<file path="src/rtl/ifq_pkg.sv">
// Shared types and helpers for the instruction-fetch queue.
// Entry type carries the fetched instruction word and the address it came from.
package ifq_pkg;

  localparam int XLEN = 32;
  localparam logic [XLEN-1:0] INSN_NOP = 32'h0000_0013;

  typedef struct packed {
    logic [XLEN-1:0] insn;
    logic [XLEN-1:0] pc;
  } ifq_entry_t;

  function automatic logic [XLEN-1:0] align_word(input logic [XLEN-1:0] addr);
    return {addr[XLEN-1:2], 2'b00};
  endfunction

endpackage

</file>
<file path="src/rtl/ifq_fifo.sv">
// Synchronous DEPTH-entry FIFO of fetched instructions with single-cycle flush.
// Latency: push visible at head one cycle later. Backpressure: push ignored when full, pop ignored when empty.
module ifq_fifo
  import ifq_pkg::*;
#(
  parameter int DEPTH = 4
) (
  input  logic                   clk,
  input  logic                   reset,
  input  logic                   flush,
  input  logic                   push,
  input  ifq_entry_t             push_dat,
  input  logic                   pop,
  output ifq_entry_t             head_dat,
  output logic [$clog2(DEPTH):0] count,
  output logic                   empty,
  output logic                   full
);

  localparam int AW = $clog2(DEPTH);
  localparam int CW = AW + 1;

  ifq_entry_t    mem [DEPTH];
  logic [AW-1:0] rd_ptr;
  logic [AW-1:0] wr_ptr;
  logic          push_ok;
  logic          pop_ok;

  assign empty    = (count == '0);
  assign full     = (count == CW'(DEPTH));
  assign push_ok  = push && !full;
  assign pop_ok   = pop && !empty;
  assign head_dat = mem[rd_ptr];

  // DEPTH is a power of two, so the pointers wrap on their own.
  always_ff @(posedge clk) begin
    if (reset || flush) begin
      rd_ptr <= '0;
      wr_ptr <= '0;
      count  <= '0;
    end else begin
      if (push_ok) wr_ptr <= wr_ptr + AW'(1);
      if (pop_ok)  rd_ptr <= rd_ptr + AW'(1);
      case ({push_ok, pop_ok})
        2'b10:   count <= count + CW'(1);
        2'b01:   count <= count - CW'(1);
        default: count <= count;
      endcase
    end
  end

  always_ff @(posedge clk) begin
    if (push_ok && !flush && !reset) mem[wr_ptr] <= push_dat;
  end

endmodule

</file>
<file path="src/rtl/ifetch_queue.sv">
// Fetch front end: credit-limited sequential requests, in-order response FIFO, redirect flush with stale-response discard.
// Latency: response to inst_valid 1 cycle (0 with IFQ_BYPASS_EN). Backpressure: requests stop when FIFO + in-flight reach DEPTH.
module ifetch_queue
  import ifq_pkg::*;
#(
  parameter logic [XLEN-1:0] RESET_PC = 32'h0000_0000,
  parameter int              DEPTH    = 4,
  parameter logic [XLEN-1:0] NOP_INSN = INSN_NOP
) (
  input  logic            clk,
  input  logic            reset,
  input  logic            redirect_valid,
  input  logic [XLEN-1:0] redirect_pc,
  output logic            imem_req_valid,
  output logic [XLEN-1:0] imem_req_addr,
  input  logic            imem_req_ready,
  input  logic            imem_rsp_valid,
  input  logic [XLEN-1:0] imem_rsp_data,
  output logic            inst_valid,
  output logic [XLEN-1:0] inst_data,
  output logic [XLEN-1:0] inst_pc,
  input  logic            inst_ready,
  output logic [XLEN-1:0] pc
);

  localparam int CW = $clog2(DEPTH) + 1;

  logic [XLEN-1:0] fetch_pc;
  logic [XLEN-1:0] rsp_pc;
  logic [CW-1:0]   outstanding;
  logic [CW-1:0]   discard;
  logic [CW-1:0]   out_after_rsp;
  logic [CW-1:0]   fifo_count;
  logic [CW:0]     in_use;
  logic            fifo_empty;
  logic            fifo_full;
  logic            fifo_push;
  logic            fifo_pop;
  logic            req_fire;
  logic            rsp_keep;
  logic            bypass;
  ifq_entry_t      head;
  ifq_entry_t      push_dat;

  assign in_use         = {1'b0, fifo_count} + {1'b0, outstanding};
  assign imem_req_valid = !reset && !redirect_valid && (in_use < (CW+1)'(DEPTH));
  assign imem_req_addr  = fetch_pc;
  assign pc             = fetch_pc;
  assign req_fire       = imem_req_valid && imem_req_ready;

  // A response is kept only when no stale responses remain and no flush is under way.
  assign rsp_keep      = imem_rsp_valid && (discard == '0) && !redirect_valid && !reset;
  assign out_after_rsp = outstanding - CW'(imem_rsp_valid);

`ifdef IFQ_BYPASS_EN
  assign bypass = fifo_empty && rsp_keep;
`else
  assign bypass = 1'b0;
`endif

  assign inst_valid = !fifo_empty || bypass;
  assign fifo_pop   = !fifo_empty && inst_ready && !redirect_valid;
  assign fifo_push  = rsp_keep && !fifo_full && !(bypass && inst_ready);
  assign push_dat   = '{insn: imem_rsp_data, pc: rsp_pc};

  // When empty, inst_pc shows the address the next kept response will carry.
  always_comb begin
    inst_data = NOP_INSN;
    inst_pc   = rsp_pc;
    if (!fifo_empty) begin
      inst_data = head.insn;
      inst_pc   = head.pc;
    end else if (bypass) begin
      inst_data = imem_rsp_data;
    end
  end

  always_ff @(posedge clk) begin
    if (reset) begin
      fetch_pc    <= RESET_PC;
      rsp_pc      <= RESET_PC;
      outstanding <= '0;
      discard     <= '0;
    end else if (redirect_valid) begin
      fetch_pc    <= align_word(redirect_pc);
      rsp_pc      <= align_word(redirect_pc);
      outstanding <= out_after_rsp;
      discard     <= out_after_rsp;
    end else begin
      if (req_fire) fetch_pc <= fetch_pc + 32'd4;
      if (rsp_keep) rsp_pc <= rsp_pc + 32'd4;
      outstanding <= out_after_rsp + CW'(req_fire);
      if (imem_rsp_valid && (discard != '0)) discard <= discard - CW'(1);
    end
  end

  ifq_fifo #(
    .DEPTH (DEPTH)
  ) u_fifo (
    .clk      (clk),
    .reset    (reset),
    .flush    (redirect_valid),
    .push     (fifo_push),
    .push_dat (push_dat),
    .pop      (fifo_pop),
    .head_dat (head),
    .count    (fifo_count),
    .empty    (fifo_empty),
    .full     (fifo_full)
  );

endmodule

</file>
<file path="config.mk">
export PLATFORM = asap7
export DESIGN_NAME = ifetch_queue
export DESIGN_NICKNAME = d
export VERILOG_FILES = /design/src/rtl/ifq_pkg.sv /design/src/rtl/ifq_fifo.sv /design/src/rtl/ifetch_queue.sv
export SDC_FILE = /design/constraint.sdc
export NUM_CORES = 1
export LEC_CHECK = 0
export BUFFER_PORTS_ARGS = -buffer_cell BUFx3_ASAP7_75t_R
export CAP_MARGIN = 0
export CORE_ASPECT_RATIO = 2
export CORE_MARGIN = 1
export CORE_UTILIZATION = 30
export CORNER = TC
export DETAILED_ROUTE_END_ITERATION = 10
export HOLD_SLACK_MARGIN = 10.0
export MAX_ROUTING_LAYER = M5
export PLACE_DENSITY = 0.47
export SLEW_MARGIN = 20
export SYNTH_ARGS = -nofsm -noshare
export SYNTH_HDL_FRONTEND = slang
export SYNTH_SLANG_ARGS = --single-unit
</file>
<file path="constraint.sdc">
# times in ps, capacitances in fF
create_clock -name clk -period 400 [get_ports clk]
set_input_delay 100 -clock clk [delete_from_list [all_inputs] [get_ports clk]]
set_output_delay 100 -clock clk [all_outputs]
set_load 10 [all_outputs]
</file>
## Yosys cells after proc, flatten, opt, wreduce, memory -nomap -nowiden

Memory sizes are Yosys's and may differ from the RTL's. A register that Yosys moved wholly into a read port is not among the register bits.
Index checks and enable logic that the tools add are counted.

| word-level totals | value |
|---|---|
| word-level logic and storage cells | 65 |
| memories kept | 1 |
| RAM bits | 256 |
| register bits after elaboration | 77 |
| input bits | 70 |

| operators by class | value |
|---|---|
| equal/unequal tests | 3 |
| multiplexer cells | 14 |
| add/sub/neg operators | 10 |
| order comparisons | 1 |
| reductions and logical operators | 27 |

Memories:

| name | words | width | rd ports | clocked after memory_dff | write ports | line | source |
|---|---|---|---|---|---|---|---|
| u_fifo.mem | 4 | 64 | 1 | 1 | 1 | ifq_fifo.sv:23 | `ifq_entry_t mem [DEPTH];` |

Operator list:

| operator | count |
|---|---|
| 32-bit 2-to-1 mux | 6 |
| 32-bit by 3-bit adder with 32-bit output (second input constant) | 2 |
| 1-bit logical AND | 14 |
| 3-bit 2-to-1 mux | 3 |
| 2-bit nonzero test | 4 |
| 3-bit zero test | 2 |
| 3-bit case mux with 2 select lines | 1 |
| 3-bit by 1-bit subtractor with 3-bit output (second input constant) | 2 |
| 2-bit by 1-bit adder with 2-bit output (second input constant) | 2 |
| 3-bit by 3-bit adder with 4-bit output | 1 |
| 1-bit zero test | 4 |
| 4-bit by 3-bit < comparator with 1-bit output (second input constant) | 1 |
| 2-bit 2-to-1 mux | 2 |
| 3-bit by 1-bit adder with 3-bit output | 1 |
| 3-bit by 1-bit adder with 3-bit output (second input constant) | 1 |
| 3-bit == test (second input constant) | 1 |
| 3-bit nonzero test | 1 |
| 3-bit by 1-bit subtractor with 3-bit output | 1 |
| 2-bit by 1-bit == test with 1-bit output (second input constant) | 1 |
| 2-bit == test (second input constant) | 1 |
| 1-bit 2-to-1 mux | 2 |
| 2-bit OR reduction | 1 |
| 1-bit logical OR | 1 |

## Depth between registers and ports, before layout

Gate-level depths: netlist (run 1).

| logic depth | value |
|---|---|
| depth after elaboration | 10 |
| depth in mapped cells | 9 |
| depth with buffers taken out | 5 |

## Hierarchy

Synthesis (run 1) repeated with hierarchy kept, for this count alone.

| unflattened totals | value |
|---|---|
| cell total of the unflattened synthesis | 2,141 |
| area, all modules | 254.611 um2 |

Modules (own cells, without submodules):

| module | instances | sequential area each (um2) | area an instance (um2) | cells an instance |
|---|---|---|---|---|
| ifq_fifo | 1 | 77.274 | 179.961 | 1,460 |
| ifetch_queue | 1 | 19.246 | 74.650 | 681 |

## Worst setup path before layout (run 1)

OpenSTA, ideal clock, no wires.

| timing path | value |
|---|---|
| path type | register to output |
| from | register u_fifo.count[1] |
| to | output port inst_data[22] |
| buffers on the path | 4 |
| arrival | 289.3 ps |
| setup slack | 10.7 ps |
| stages on the path, launching flop included | 8 |
| cell sequence | DFFHQNx1 -> BUFx3 -> AND3x1 -> BUFx2 -> INVx1 -> BUFx2 -> BUFx2 -> OA21x2 |

| between the ends | value |
|---|---|
| longest elaborated chain between the ends | 2 |

RTL lines:

| element | line | source |
|---|---|---|
| start, declared | ifq_fifo.sv:15 | `output logic [$clog2(DEPTH):0] count,` |
| start signal, assigned | ifq_fifo.sv:45 | `2'b10: count <= count + CW'(1);` |
| start signal, assigned | ifq_fifo.sv:46 | `2'b01: count <= count - CW'(1);` |
| start signal, assigned | ifq_fifo.sv:47 | `default: count <= count;` |
| 3-bit zero test | ifq_fifo.sv:29 | `assign empty = (count == '0);` |
| 32-bit 2-to-1 mux | ifetch_queue.sv:70 | `if (!fifo_empty) begin` |
| end, declared | ifetch_queue.sv:20 | `output logic [XLEN-1:0] inst_data,` |

Every way passes these cells.

==> results of run 1 <==
-- worst min-delay path: stages --
cell and delay [ps]:
BUFx3 16, AOI22x1 10, AOI21x1 9
-- flip-flops by register name (all words and copies together), names as in the netlist, named ones only --
signal         cells
u_fifo.mem       248
imem_req_addr     30
rsp_pc            30
discard            3
outstanding        3
u_fifo.count       3
u_fifo.rd_ptr      2
u_fifo.wr_ptr      2
-- synth_stat cells --
cell type | instances | area, um^2
AND2x2 | 207 | 18.1
AND3x1 | 21 | 1.84
AND4x1 | 10 | 1.02
AND5x1 | 4 | 0.467
AO211x2 | 1 | 0.233
AO21x1 | 179 | 15.7
AO221x1 | 3 | 0.437
AO22x1 | 8 | 1.05
AO32x1 | 23 | 2.68
AOI211x1 | 5 | 0.875
AOI21x1 | 135 | 15.7
AOI221x1 | 1 | 0.204
AOI22x1 | 2 | 0.292
BUFx2 | 182 | 13.3
BUFx3 | 21 | 1.84
BUFx4f | 1 | 0.117
BUFx6f | 4 | 0.583
DFFHQNx1 | 323 | 94.2
INVx1 | 187 | 8.18
NAND2x1 | 155 | 13.6
NAND3x1 | 1 | 0.160
NOR2x1 | 94 | 8.22
NOR3x1 | 5 | 0.802
OA211x2 | 138 | 16.1
OA21x2 | 105 | 10.7
OA31x2 | 1 | 0.219
OAI21x1 | 16 | 1.87
OAI22x1 | 2 | 0.292
OR2x2 | 12 | 1.05
OR3x1 | 42 | 3.67
OR4x1 | 31 | 3.16
OR5x1 | 16 | 1.87
TIELOx1 | 1 | 0.0437
XNOR2x1 | 2 | 0.350
XNOR2x2 | 13 | 2.08
XOR2x2 | 4 | 0.642
-- cell families after synthesis --
group           count (synthesis)
simple gates                  598
compound gates                619
flops                         323
xor+xnor                       19
buf+inv                       395
other cells                     1
-- per-layer routing --
| layer | up-vias | global-route usage [%] | routed length, um |
|---|---|---|---|
| M7 | - | - | 0 |
| M3 | 674 | 18.1 | 3300 |
| M2 | 9444 | 17.0 | 2410 |
| M1 | 6710 | - | - |
| M4 | 64 | 1.34 | 374 |
| M5 | 0 | 1.41 | 113 |
| M6 | 0 | - | 0 |
-- worst min-delay path by stage --
stage | end | slack (ps) | cells after the start
after CTS | imem_req_addr[26]$_SDFFE_PP0P_ | 19 | 3
after global routing | rsp_pc[15]$_SDFFE_PP0P_ | 22 | 2
after floorplan | u_fifo.mem[2][6]$_DFFE_PP_ | 51 | 1
after detailed placement | u_fifo.mem[2][17]$_DFFE_PP_ | 52 | 1
final | imem_req_addr[26]$_SDFFE_PP0P_ | 26 | 3
after global placement | u_fifo.mem[2][11]$_DFFE_PP_ | 52 | 1
-- power breakdown --
part           switching (mW)  internal, mW
registers              0.0930          1.13
clock network           0.351         0.323
logic                   0.249         0.279
-- cell type report --
type                    count  area share (%)
flip-flops and latches    323            34.1
clock buffers              24            2.18
tie cells                   6          0.0949
inverters                 187            3.02
clock inverters             6           0.390
multi-input cells        1236            44.9
repair buffers            284            12.2
well taps                 296            3.12
-- timing repair --
item | 4_1_cts | 5_1_grt
endpoints found under the hold margin | 1 | 0
hold buffers | 1 | 0
pin swaps | 10 | 10
endpoints found under the setup margin | 63 | 64
resized for setup | 171 | 25
gates cloned | 10 | 2
setup buffers | 5 | 5
-- per-stage QoR --
| stage | cells | TNS, ps | hold slack, ps |
|---|---|---|---|
| 2_1_floorplan | 1960 | 0 | 50.7 |
| 3_3_place_gp | 2312 | 0 | 51.7 |
| 3_5_place_dp | 2312 | 0 | 52.3 |
| 4_1_cts | 2358 | -3490 | 19.2 |
| 5_1_grt | 2362 | -4190 | 21.8 |
| 6_report | 2362 | -3053 | 25.6 |
==> metrics.log, run 1 <==
INFO  metric place_hpwl = roughly 4000 um
INFO  metric critical_path.most_common_cell = BUFx6f
INFO  metric place.port_buffers = about 190
INFO  metric worst-setup-path-type = register to primary output
INFO  metric post-place-ws = around 12 ps
INFO  metric post-route-cell-area = 277 um^2
INFO  metric setup_slack = -59.4 ps
INFO  metric worst_setup_path_end_kind = primary output
INFO  metric grt_pass1_vias = between 15000 and 20000
INFO  metric worst-r2r-cell-count = 5
INFO  metric placed_instance_area = 260 um^2
INFO  metric grt_pass1_wl = about 9000 um
INFO  metric cts.sinks = approximately 320
INFO  metric timing.slew.headroom = 44.4%
INFO  metric postRouteWirelength = approximately 6200 um
INFO  metric initialDrtViolationCount = 300
INFO  metric ys_seq_area_share = roughly 40%
INFO  metric crit_path_end = inst_pc[12]
INFO  metric worst-endpoint-required = 300 ps
INFO  metric synth-compound-area-share = between 20% and 30%
INFO  metric post_synth_and_or_nand_nor_area_fraction = between 20% and 30%
INFO  metric path_clk_slew = approximately 21 ps
INFO  metric yosys_warnings = 1
INFO  metric design.core.area = 801 um^2
INFO  metric irDropWorstVdd = between 3 and 4 mV
INFO  metric hold_path_class = input port to register
INFO  metric diodes = 0
INFO  metric most_frequent_standard_cell_in_the_layout_excluding_fill_and_tap_cells = DFFHQNx1
INFO  metric post_synth_instance_area = between 200 and 250 um^2
INFO  metric synth.avg_cell_area = around 0.12 um^2
INFO  metric cts_tree = built
INFO  metric final_layout_size_suffix_gt1_share = about two fifths
INFO  metric power_per_cell_area = 8750 nW/um^2
INFO  metric vias = roughly 17000
INFO  metric mean_number_of_vias_per_cell = ~7.2
INFO  metric route.detailed.drc = 0
INFO  metric min_from = redirect_pc[26]
INFO  metric global_route.usage.total = 10.3%
INFO  metric timing.critical_path.buf_inv = 3
INFO  metric cts_inserted_buffers = 18
INFO  metric layout.cells.most_common_list = 321 x DFFHQNx1, 206 x AND2x2, 185 x INVx1
INFO  metric synth_adder_area_share = 0%
INFO  metric final.fill_count = approximately 3700
INFO  metric place_congestion = 0.589
INFO  metric p_leak = 298 nW
INFO  metric failed_checks = setup timing
INFO  metric post_drt_wl_per_cell = roughly 2.6 um
INFO  metric worstSetupPathDepth = 7
INFO  metric cp_data_arrival_time = about 360 ps
INFO  metric critPathLaunchType = register
INFO  metric flop_and_latch_count_out_of_synthesis = between 300 and 400
INFO  metric crit_chain = BUFx6f, BUFx10, AND2x2, AO21x1, OA211x2, AOI21x1, BUFx6f
INFO  metric floorplan.initialDensity = 30.2%
INFO  metric syn_to_final_growth = 14.5%
INFO  metric xor_xnor_portion_of_the_synthesized_cell_area = between 1 and 1.5%
INFO  metric seqCellArea = around 94 um^2
INFO  metric die_height = 42.1 um
INFO  metric report.final.slew_viol_count = 0
INFO  metric multi_input_area = around 120 um^2
INFO  metric synth.lib_cells_used.distinct = 36
INFO  metric pin_count = 200
INFO  metric worst_path_largest_cell_delay = roughly 73 ps
INFO  metric cts_root_buffer = BUFx8
INFO  metric crit_slowest_cell = DFFHQNx3
INFO  metric timing.final.setup_violations = 62
INFO  metric timing.max_cap.violations = 0
INFO  metric worst-slew-pin-transition = between 150 and 200 ps
INFO  metric fmax = between 2000 and 2500 MHz
INFO  metric initial_drt_pass_iterations = 4
INFO  metric final_nets = between 2000 and 2500
INFO  metric largest_family_of_logic_cells_by_synthesized_area = compound AO/OA/AOI/OAI gates
INFO  metric crit-reg2reg-capture = imem_req_addr[25]$_SDFFE_PP0P_
INFO  metric path_delay_family = buffers and inverters
INFO  metric crit_fanout = 24
INFO  metric grt_max_degree = 73
INFO  metric tot_pwr = about 2.4 mW
INFO  metric cts_htree_levels = 1
INFO  metric grt_setup_unrepaired = true
INFO  metric fin_util = 34.6%
INFO  metric ant_nets = 0
INFO  metric run_status = finished with violations
INFO  metric fp-row-count = approximately 150
INFO  metric finClkSkew = approximately 9.2 ps
INFO  metric timing.reg2reg.setup_slack = around 47 ps
INFO  metric final_min_period_over_clock_period = 115%
INFO  metric synth_cells = 1955
INFO  metric critical_path.reg2reg.startpoint = imem_req_addr[4]$_SDFFE_PP0P_
INFO  metric finalCriticalPeriod = roughly 460 ps
INFO  metric fp.dieArea = 930 um^2
INFO  metric final_hold_viol_count = 0
INFO  metric clk_path_buf_depth = 3
INFO  metric die_w = ~22 um
INFO  metric overflow = 0
INFO  metric clkLatencyLatePin = 93 ps
No activity file was read; power rests on OpenSTA's default activity.
==> run 2, diff against run 1 <==
--- a/config.mk
+++ b/config.mk
@@ -14,7 +14,7 @@
 export DETAILED_ROUTE_END_ITERATION = 10
 export HOLD_SLACK_MARGIN = 10.0
 export MAX_ROUTING_LAYER = M5
-export PLACE_DENSITY = 0.47
+export PLACE_DENSITY = 0.51
 export SLEW_MARGIN = 20
 export SYNTH_ARGS = -nofsm -noshare
 export SYNTH_HDL_FRONTEND = slang
==> metrics.log, run 2 (synthesis results as in run 1) <==
INFO  metric min_from = redirect_pc[21]
INFO  metric final_nets = roughly 2100
INFO  metric diodes = 0
INFO  metric instances_no_fill = approximately 2400
INFO  metric setup_tns = -3136 ps
INFO  metric grt_setup_unrepaired = true
INFO  metric worst_path_largest_cell_delay = just under 80 ps
INFO  metric post-place-ws = between 20 and 25 ps
INFO  metric critPathLaunchType = register
INFO  metric finalCriticalPeriod = between 400 and 500 ps
INFO  metric worst_setup_path_end_kind = primary output
INFO  metric clk_path_buf_depth = 3
INFO  metric cts_tree = built
INFO  metric critical_path.reg2reg.startpoint = rsp_pc[6]$_SDFFE_PP0P_
INFO  metric place_hpwl = ~4100 um
INFO  metric die_w = about 22 um
INFO  metric finClkSkew = roughly 9.6 ps
INFO  metric vias = between 15000 and 20000
INFO  metric report.final.slew_viol_count = 0
INFO  metric timing.critical_path.buf_inv = 3
INFO  metric pwr-share-seq = about half
INFO  metric timing.final.setup_violations = 62
INFO  metric final_hold_viol_count = 0
INFO  metric post-route-cell-area = around 280 um^2
INFO  metric worst_hold_margin = 28.2 ps
INFO  metric cts_htree_levels = 1
INFO  metric grt_max_degree = between 60 and 70
INFO  metric post_drt_wl_per_cell = between 2 and 3 um
INFO  metric worst-endpoint-required = around 300 ps
INFO  metric cell_internal_pwr = roughly 1.7 mW
INFO  metric regMostFlops = u_fifo.mem
INFO  metric power_per_cell_area = roughly 8700 nW/um^2
INFO  metric fp.dieArea = 930 um^2
INFO  metric initial_drt_pass_iterations = 4
INFO  metric failed_checks = setup timing
INFO  metric irDropWorstVdd = ~4.0 mV
INFO  metric most_frequent_standard_cell_in_the_layout_excluding_fill_and_tap_cells = DFFHQNx1
INFO  metric crit_slowest_cell = DFFHQNx3
INFO  metric p_clk_share = between 20% and 30%
INFO  metric layout.cells.most_common_list = 321 x DFFHQNx1, 207 x AND2x2, 185 x INVx1
INFO  metric route.detailed.drc = 0
INFO  metric mean_number_of_vias_per_cell = approximately 7.2
INFO  metric fin_util = a little over a third
INFO  metric syn_to_final_growth = 15.2%
INFO  metric ant_nets = 0
INFO  metric clkLatencyLatePin = between 90 and 100 ps
INFO  metric timing.slew.headroom = roughly half
INFO  metric p_leak = around 300 nW
INFO  metric fmax = roughly 2100 MHz
INFO  metric largest_register_ffs = ~250
INFO  metric wl_m4 = 412 um
INFO  metric cp_data_arrival_time = ~370 ps
INFO  metric cts.sinks = 323
INFO  metric grt_pass1_wl = between 8000 and 9000 um
INFO  metric cts_inserted_buffers = 18
INFO  metric place_congestion = ~0.58
INFO  metric post_cts_hold_buffer_count = 0
INFO  metric crit_chain = BUFx10, NAND2x1, OA211x2, INVx1, OA211x2, AOI21x1, BUFx6f
INFO  metric global_route.usage.total = slightly below 10%
INFO  metric routed_length_on_m2 = 2370 um
INFO  metric path_delay_family = compound AO/OA/AOI/OAI gates
INFO  metric setup_slack = -70.0 ps
INFO  metric cts_root_buffer = BUFx8
INFO  metric pin_count = 200
INFO  metric die_height = between 40 and 50 um
INFO  metric dpl.cell_count = between 2000 and 2500
INFO  metric postRouteWirelength = 6180 um
INFO  metric worst-slew-pin-transition = around 160 ps
INFO  metric total_length_of_routed_m3_wires = between 3000 and 4000 um
INFO  metric power.combinational.fraction = 21.7%
INFO  metric final.fill_count = 3754
INFO  metric design.core.area = 801 um^2
INFO  metric critical_path.most_common_cell = OA211x2
INFO  metric path_clk_slew = about 19 ps
INFO  metric timing.max_cap.violations = 0
INFO  metric net-switching-power = 0.687 mW
INFO  metric worst-setup-path-type = register to primary output
INFO  metric grt_pass1_vias = 16100
INFO  metric initialDrtViolationCount = approximately 280
INFO  metric placed_instance_area = ~260 um^2
INFO  metric power.switching_fraction = between 20% and 30%
INFO  metric place.port_buffers = ~190
INFO  metric final_min_period_over_clock_period = 118%
INFO  metric fp-row-count = approximately 150
INFO  metric tot_pwr = 2.42 mW
INFO  metric run_status = finished with violations
INFO  metric floorplan.initialDensity = 30.2%
INFO  metric final_layout_size_suffix_gt1_share = approximately 40%
INFO  metric crit_fanout = 40
INFO  metric overflow = 0
INFO  metric hold_path_class = input port to register
run 2: final cells by class:
type	instances	area, um^2	share of cell area [%]
Tap cell	296	8.63	3.10
Inverter	187	8.25	2.96
Tie cell	6	0.262	0.0943
Multi-Input combinational cell	1236	124	44.4
Sequential cell	323	94.2	33.9
Timing Repair Buffer	301	36.6	13.1
Clock inverter	5	0.437	0.157
Clock buffer	26	6.39	2.29
run 2: repair_timing:
| item | in CTS | in global routing |
|---|---|---|
| gates cloned | 0 | 13 |
| setup buffers | 2 | 10 |
| pin swaps | 2 | 20 |
| resized for setup | 94 | 103 |
| setup endpoints to repair | 63 | 63 |
run 2: path summary, 6_finish.rpt:
path | cells past startpoint | slack [ps] | to
max reg2reg | 5 | 56 | rsp_pc[15]$_SDFFE_PP0P_
max | 7 | -70 | inst_pc[24]
min reg2reg | 1 | 52 | u_fifo.mem[2][6]$_DFFE_PP_
min | 3 | 28 | rsp_pc[21]$_SDFFE_PP0P_
run 2: per-layer routing:
layer / share of wire, % / vias up / global-route usage, %
M7: 0 / - / -
M6: 0 / 0 / -
M5: 2.2 / 0 / 1.49
M4: 6.7 / 82 / 1.27
M3: 53 / 750 / 17.2
M2: 38 / 9669 / 16.2
M1: - / 6745 / -
run 2: worst register-to-register path, delay by kind of cell (launching register included):
kind | cells | stage delay, ps
and+or+nand+nor | 3 | 215
DFF | 1 | 55
xor gates and xnor gates | 1 | 36
AOI/OAI and AO/OA | 1 | 21
run 2: power groups by stage:
stage               clock network (mW)  logic (mW)  registers (mW)
finish                           0.681       0.525            1.21
floorplan                            0       0.443            1.23
global placement                     0       0.511            1.25
global route                     0.724       0.549            1.22
CTS                              0.697       0.525            1.22
detailed placement                   0       0.515            1.25
==> run 3, diff against run 2 <==
--- a/config.mk
+++ b/config.mk
@@ -15,6 +15,7 @@
 export HOLD_SLACK_MARGIN = 10.0
 export MAX_ROUTING_LAYER = M5
 export PLACE_DENSITY = 0.51
+export RECOVER_POWER = 100
 export SLEW_MARGIN = 20
 export SYNTH_ARGS = -nofsm -noshare
 export SYNTH_HDL_FRONTEND = slang
==> metrics.log, run 3 (synthesis results as in run 1) <==
INFO  metric tot_pwr = roughly 2.4 mW
INFO  metric clk_path_buf_depth = 3
INFO  metric cts_htree_levels = 1
INFO  metric cts_root_buffer = BUFx8
INFO  metric worst_setup_path_end_kind = primary output
INFO  metric layout.cells.most_common_list = 321 x DFFHQNx1, 207 x AND2x2, 185 x INVx1
INFO  metric cp_data_arrival_time = 370 ps
INFO  metric floorplan.initialDensity = 30.2%
INFO  metric design.core.area = between 800 and 900 um^2
INFO  metric min_from = redirect_pc[21]
INFO  metric grt_pass1_vias = 16100
INFO  metric fp-row-count = between 100 and 150
INFO  metric post_drt_wl_per_cell = 2.59 um
INFO  metric initialDrtViolationCount = 284
INFO  metric initial_drt_pass_iterations = 4
INFO  metric failed_checks = setup timing
INFO  metric place.port_buffers = approximately 190
INFO  metric p_leak = 298 nW
INFO  metric instances_no_fill = roughly 2400
INFO  metric postRouteWirelength = 6170 um
INFO  metric timing.slew.headroom = roughly 25%
INFO  metric syn_to_final_growth = 14.2%
INFO  metric final_layout_size_suffix_gt1_share = approximately two fifths
INFO  metric global_route.usage.total = about a tenth
INFO  metric overflow = 0
INFO  metric power_per_cell_area = approximately 8700 nW/um^2
INFO  metric fmax = 2130 MHz
INFO  metric cts.sinks = between 300 and 400
INFO  metric setup_slack = -70.4 ps
INFO  metric finalCriticalPeriod = about 470 ps
INFO  metric mean_number_of_vias_per_cell = 7.22
INFO  metric most_frequent_standard_cell_in_the_layout_excluding_fill_and_tap_cells = DFFHQNx1
INFO  metric crit_fanout = 40
INFO  metric timing.final.setup_violations = 62
INFO  metric report.final.slew_viol_count = 0
INFO  metric post_cts_hold_buffer_count = 0
INFO  metric ant_nets = 0
INFO  metric grt_pass1_wl = 8900 um
INFO  metric grt_setup_unrepaired = true
INFO  metric vias = about 17000
INFO  metric crit-reg2reg-capture = u_fifo.mem[1][40]$_DFFE_PP_
INFO  metric cts_inserted_buffers = 18
INFO  metric cts_tree = built
INFO  metric hold_path_class = input port to register
INFO  metric worst-slew-pin-transition = 239 ps
INFO  metric pin_count = 200
INFO  metric whs_endpoint = rsp_pc[21]$_SDFFE_PP0P_
INFO  metric largest_register_ffs = about 250
INFO  metric run_status = finished with violations
INFO  metric final_hold_viol_count = 0
INFO  metric regMostFlops = u_fifo.mem
INFO  metric critical_path.reg2reg.startpoint = discard[0]$_SDFFE_PP0P_
INFO  metric worst-setup-path-type = register to primary output
INFO  metric timing.max_cap.violations = 0
INFO  metric dpl.cell_count = 2324
INFO  metric clkLatencyLatePin = 91 ps
INFO  metric route.detailed.drc = 0
INFO  metric fp.dieArea = approximately 930 um^2
INFO  metric placed_instance_area = roughly 260 um^2
INFO  metric die_height = roughly 42 um
INFO  metric final_min_period_over_clock_period = 118%
INFO  metric finClkSkew = between 9 and 10 ps
INFO  metric irDropWorstVdd = between 4 and 5 mV
INFO  metric path_clk_slew = 19 ps
INFO  metric timing.reg2reg.setup_slack = 20 ps
INFO  metric post-route-cell-area = about 280 um^2
INFO  metric place_hpwl = 4130 um
INFO  metric diodes = 0
INFO  metric worst-r2r-cell-count = 6
INFO  metric worst-endpoint-required = around 300 ps
INFO  metric min_path_cells = 3
INFO  metric grt_max_degree = 65
INFO  metric place_congestion = between 0.5 and 0.6
INFO  metric critPathLaunchType = register
INFO  metric final_nets = about 2100
INFO  metric die_w = 22.1 um
run 3: worst max-delay path by stage:
stage,from,endpoint,cells after the start
after floorplan,u_fifo.count[1]$_SDFFE_PP0P_,inst_data[22],7
after global placement,register,inst_pc[7],8
after detailed placement,register,inst_pc[7],8
after CTS,register,inst_pc[7],8
after global routing,register,inst_pc[24],7
final,register,inst_pc[24],7
run 3: area by class of cell:
type	instances	area (um^2)
Sequential cell	323	94.2
Clock inverter	5	0.437
Clock buffer	26	6.39
Tie cell	6	0.262
Multi-Input combinational cell	1236	124
Inverter	187	8.25
Timing Repair Buffer	301	34.2
Tap cell	296	8.63
Fill cell	3781	525
run 3: report_power, final:
part	internal [mW]	total [mW]	leakage (nW)	switching, mW
logic	0.269	0.519	216	0.250
registers	1.12	1.21	71.5	0.0894
clock network	0.334	0.682	10.2	0.347
total	1.73	2.41	298	0.686
run 3: per-stage QoR:
stage                     setup slack [ps]  hold WS, ps  util, %  setup TNS (ps)
after floorplan                       10.7         50.7        -               0
after global placement                22.3         51.7     32.6               0
after detailed placement              21.6         52.3     32.6               0
after CTS                            -67.8         19.5     33.9           -3230
after global routing                 -79.4         21.1     34.5           -3896
final                                -70.4         28.1     34.5           -3142
run 3: critical path: stages (launching register included):
cell and delay, ps:
DFFHQNx3 77, BUFx10 36, NAND2x1 24, OA211x2 29, INVx1 7, OA211x2 35, AOI21x1 17, BUFx6f 29
run 3: repair_timing:
item / in CTS / in global routing
setup buffers: 2 / 10
pin swaps: 2 / 20
gates resized for setup: 94 / 103
setup endpoints to repair: 63 / 63
gates cloned: 0 / 13
run 3: per-layer routing:
layer  wire [um]  vias to the layer above  global-route usage (%)
M4           417                       83                    1.27
M6             0                        0                       -
M1             -                     6745                       -
M2          2370                     9578                    16.2
M5           138                        0                    1.49
M7             0                        -                       -
M3          3250                      785                    17.2
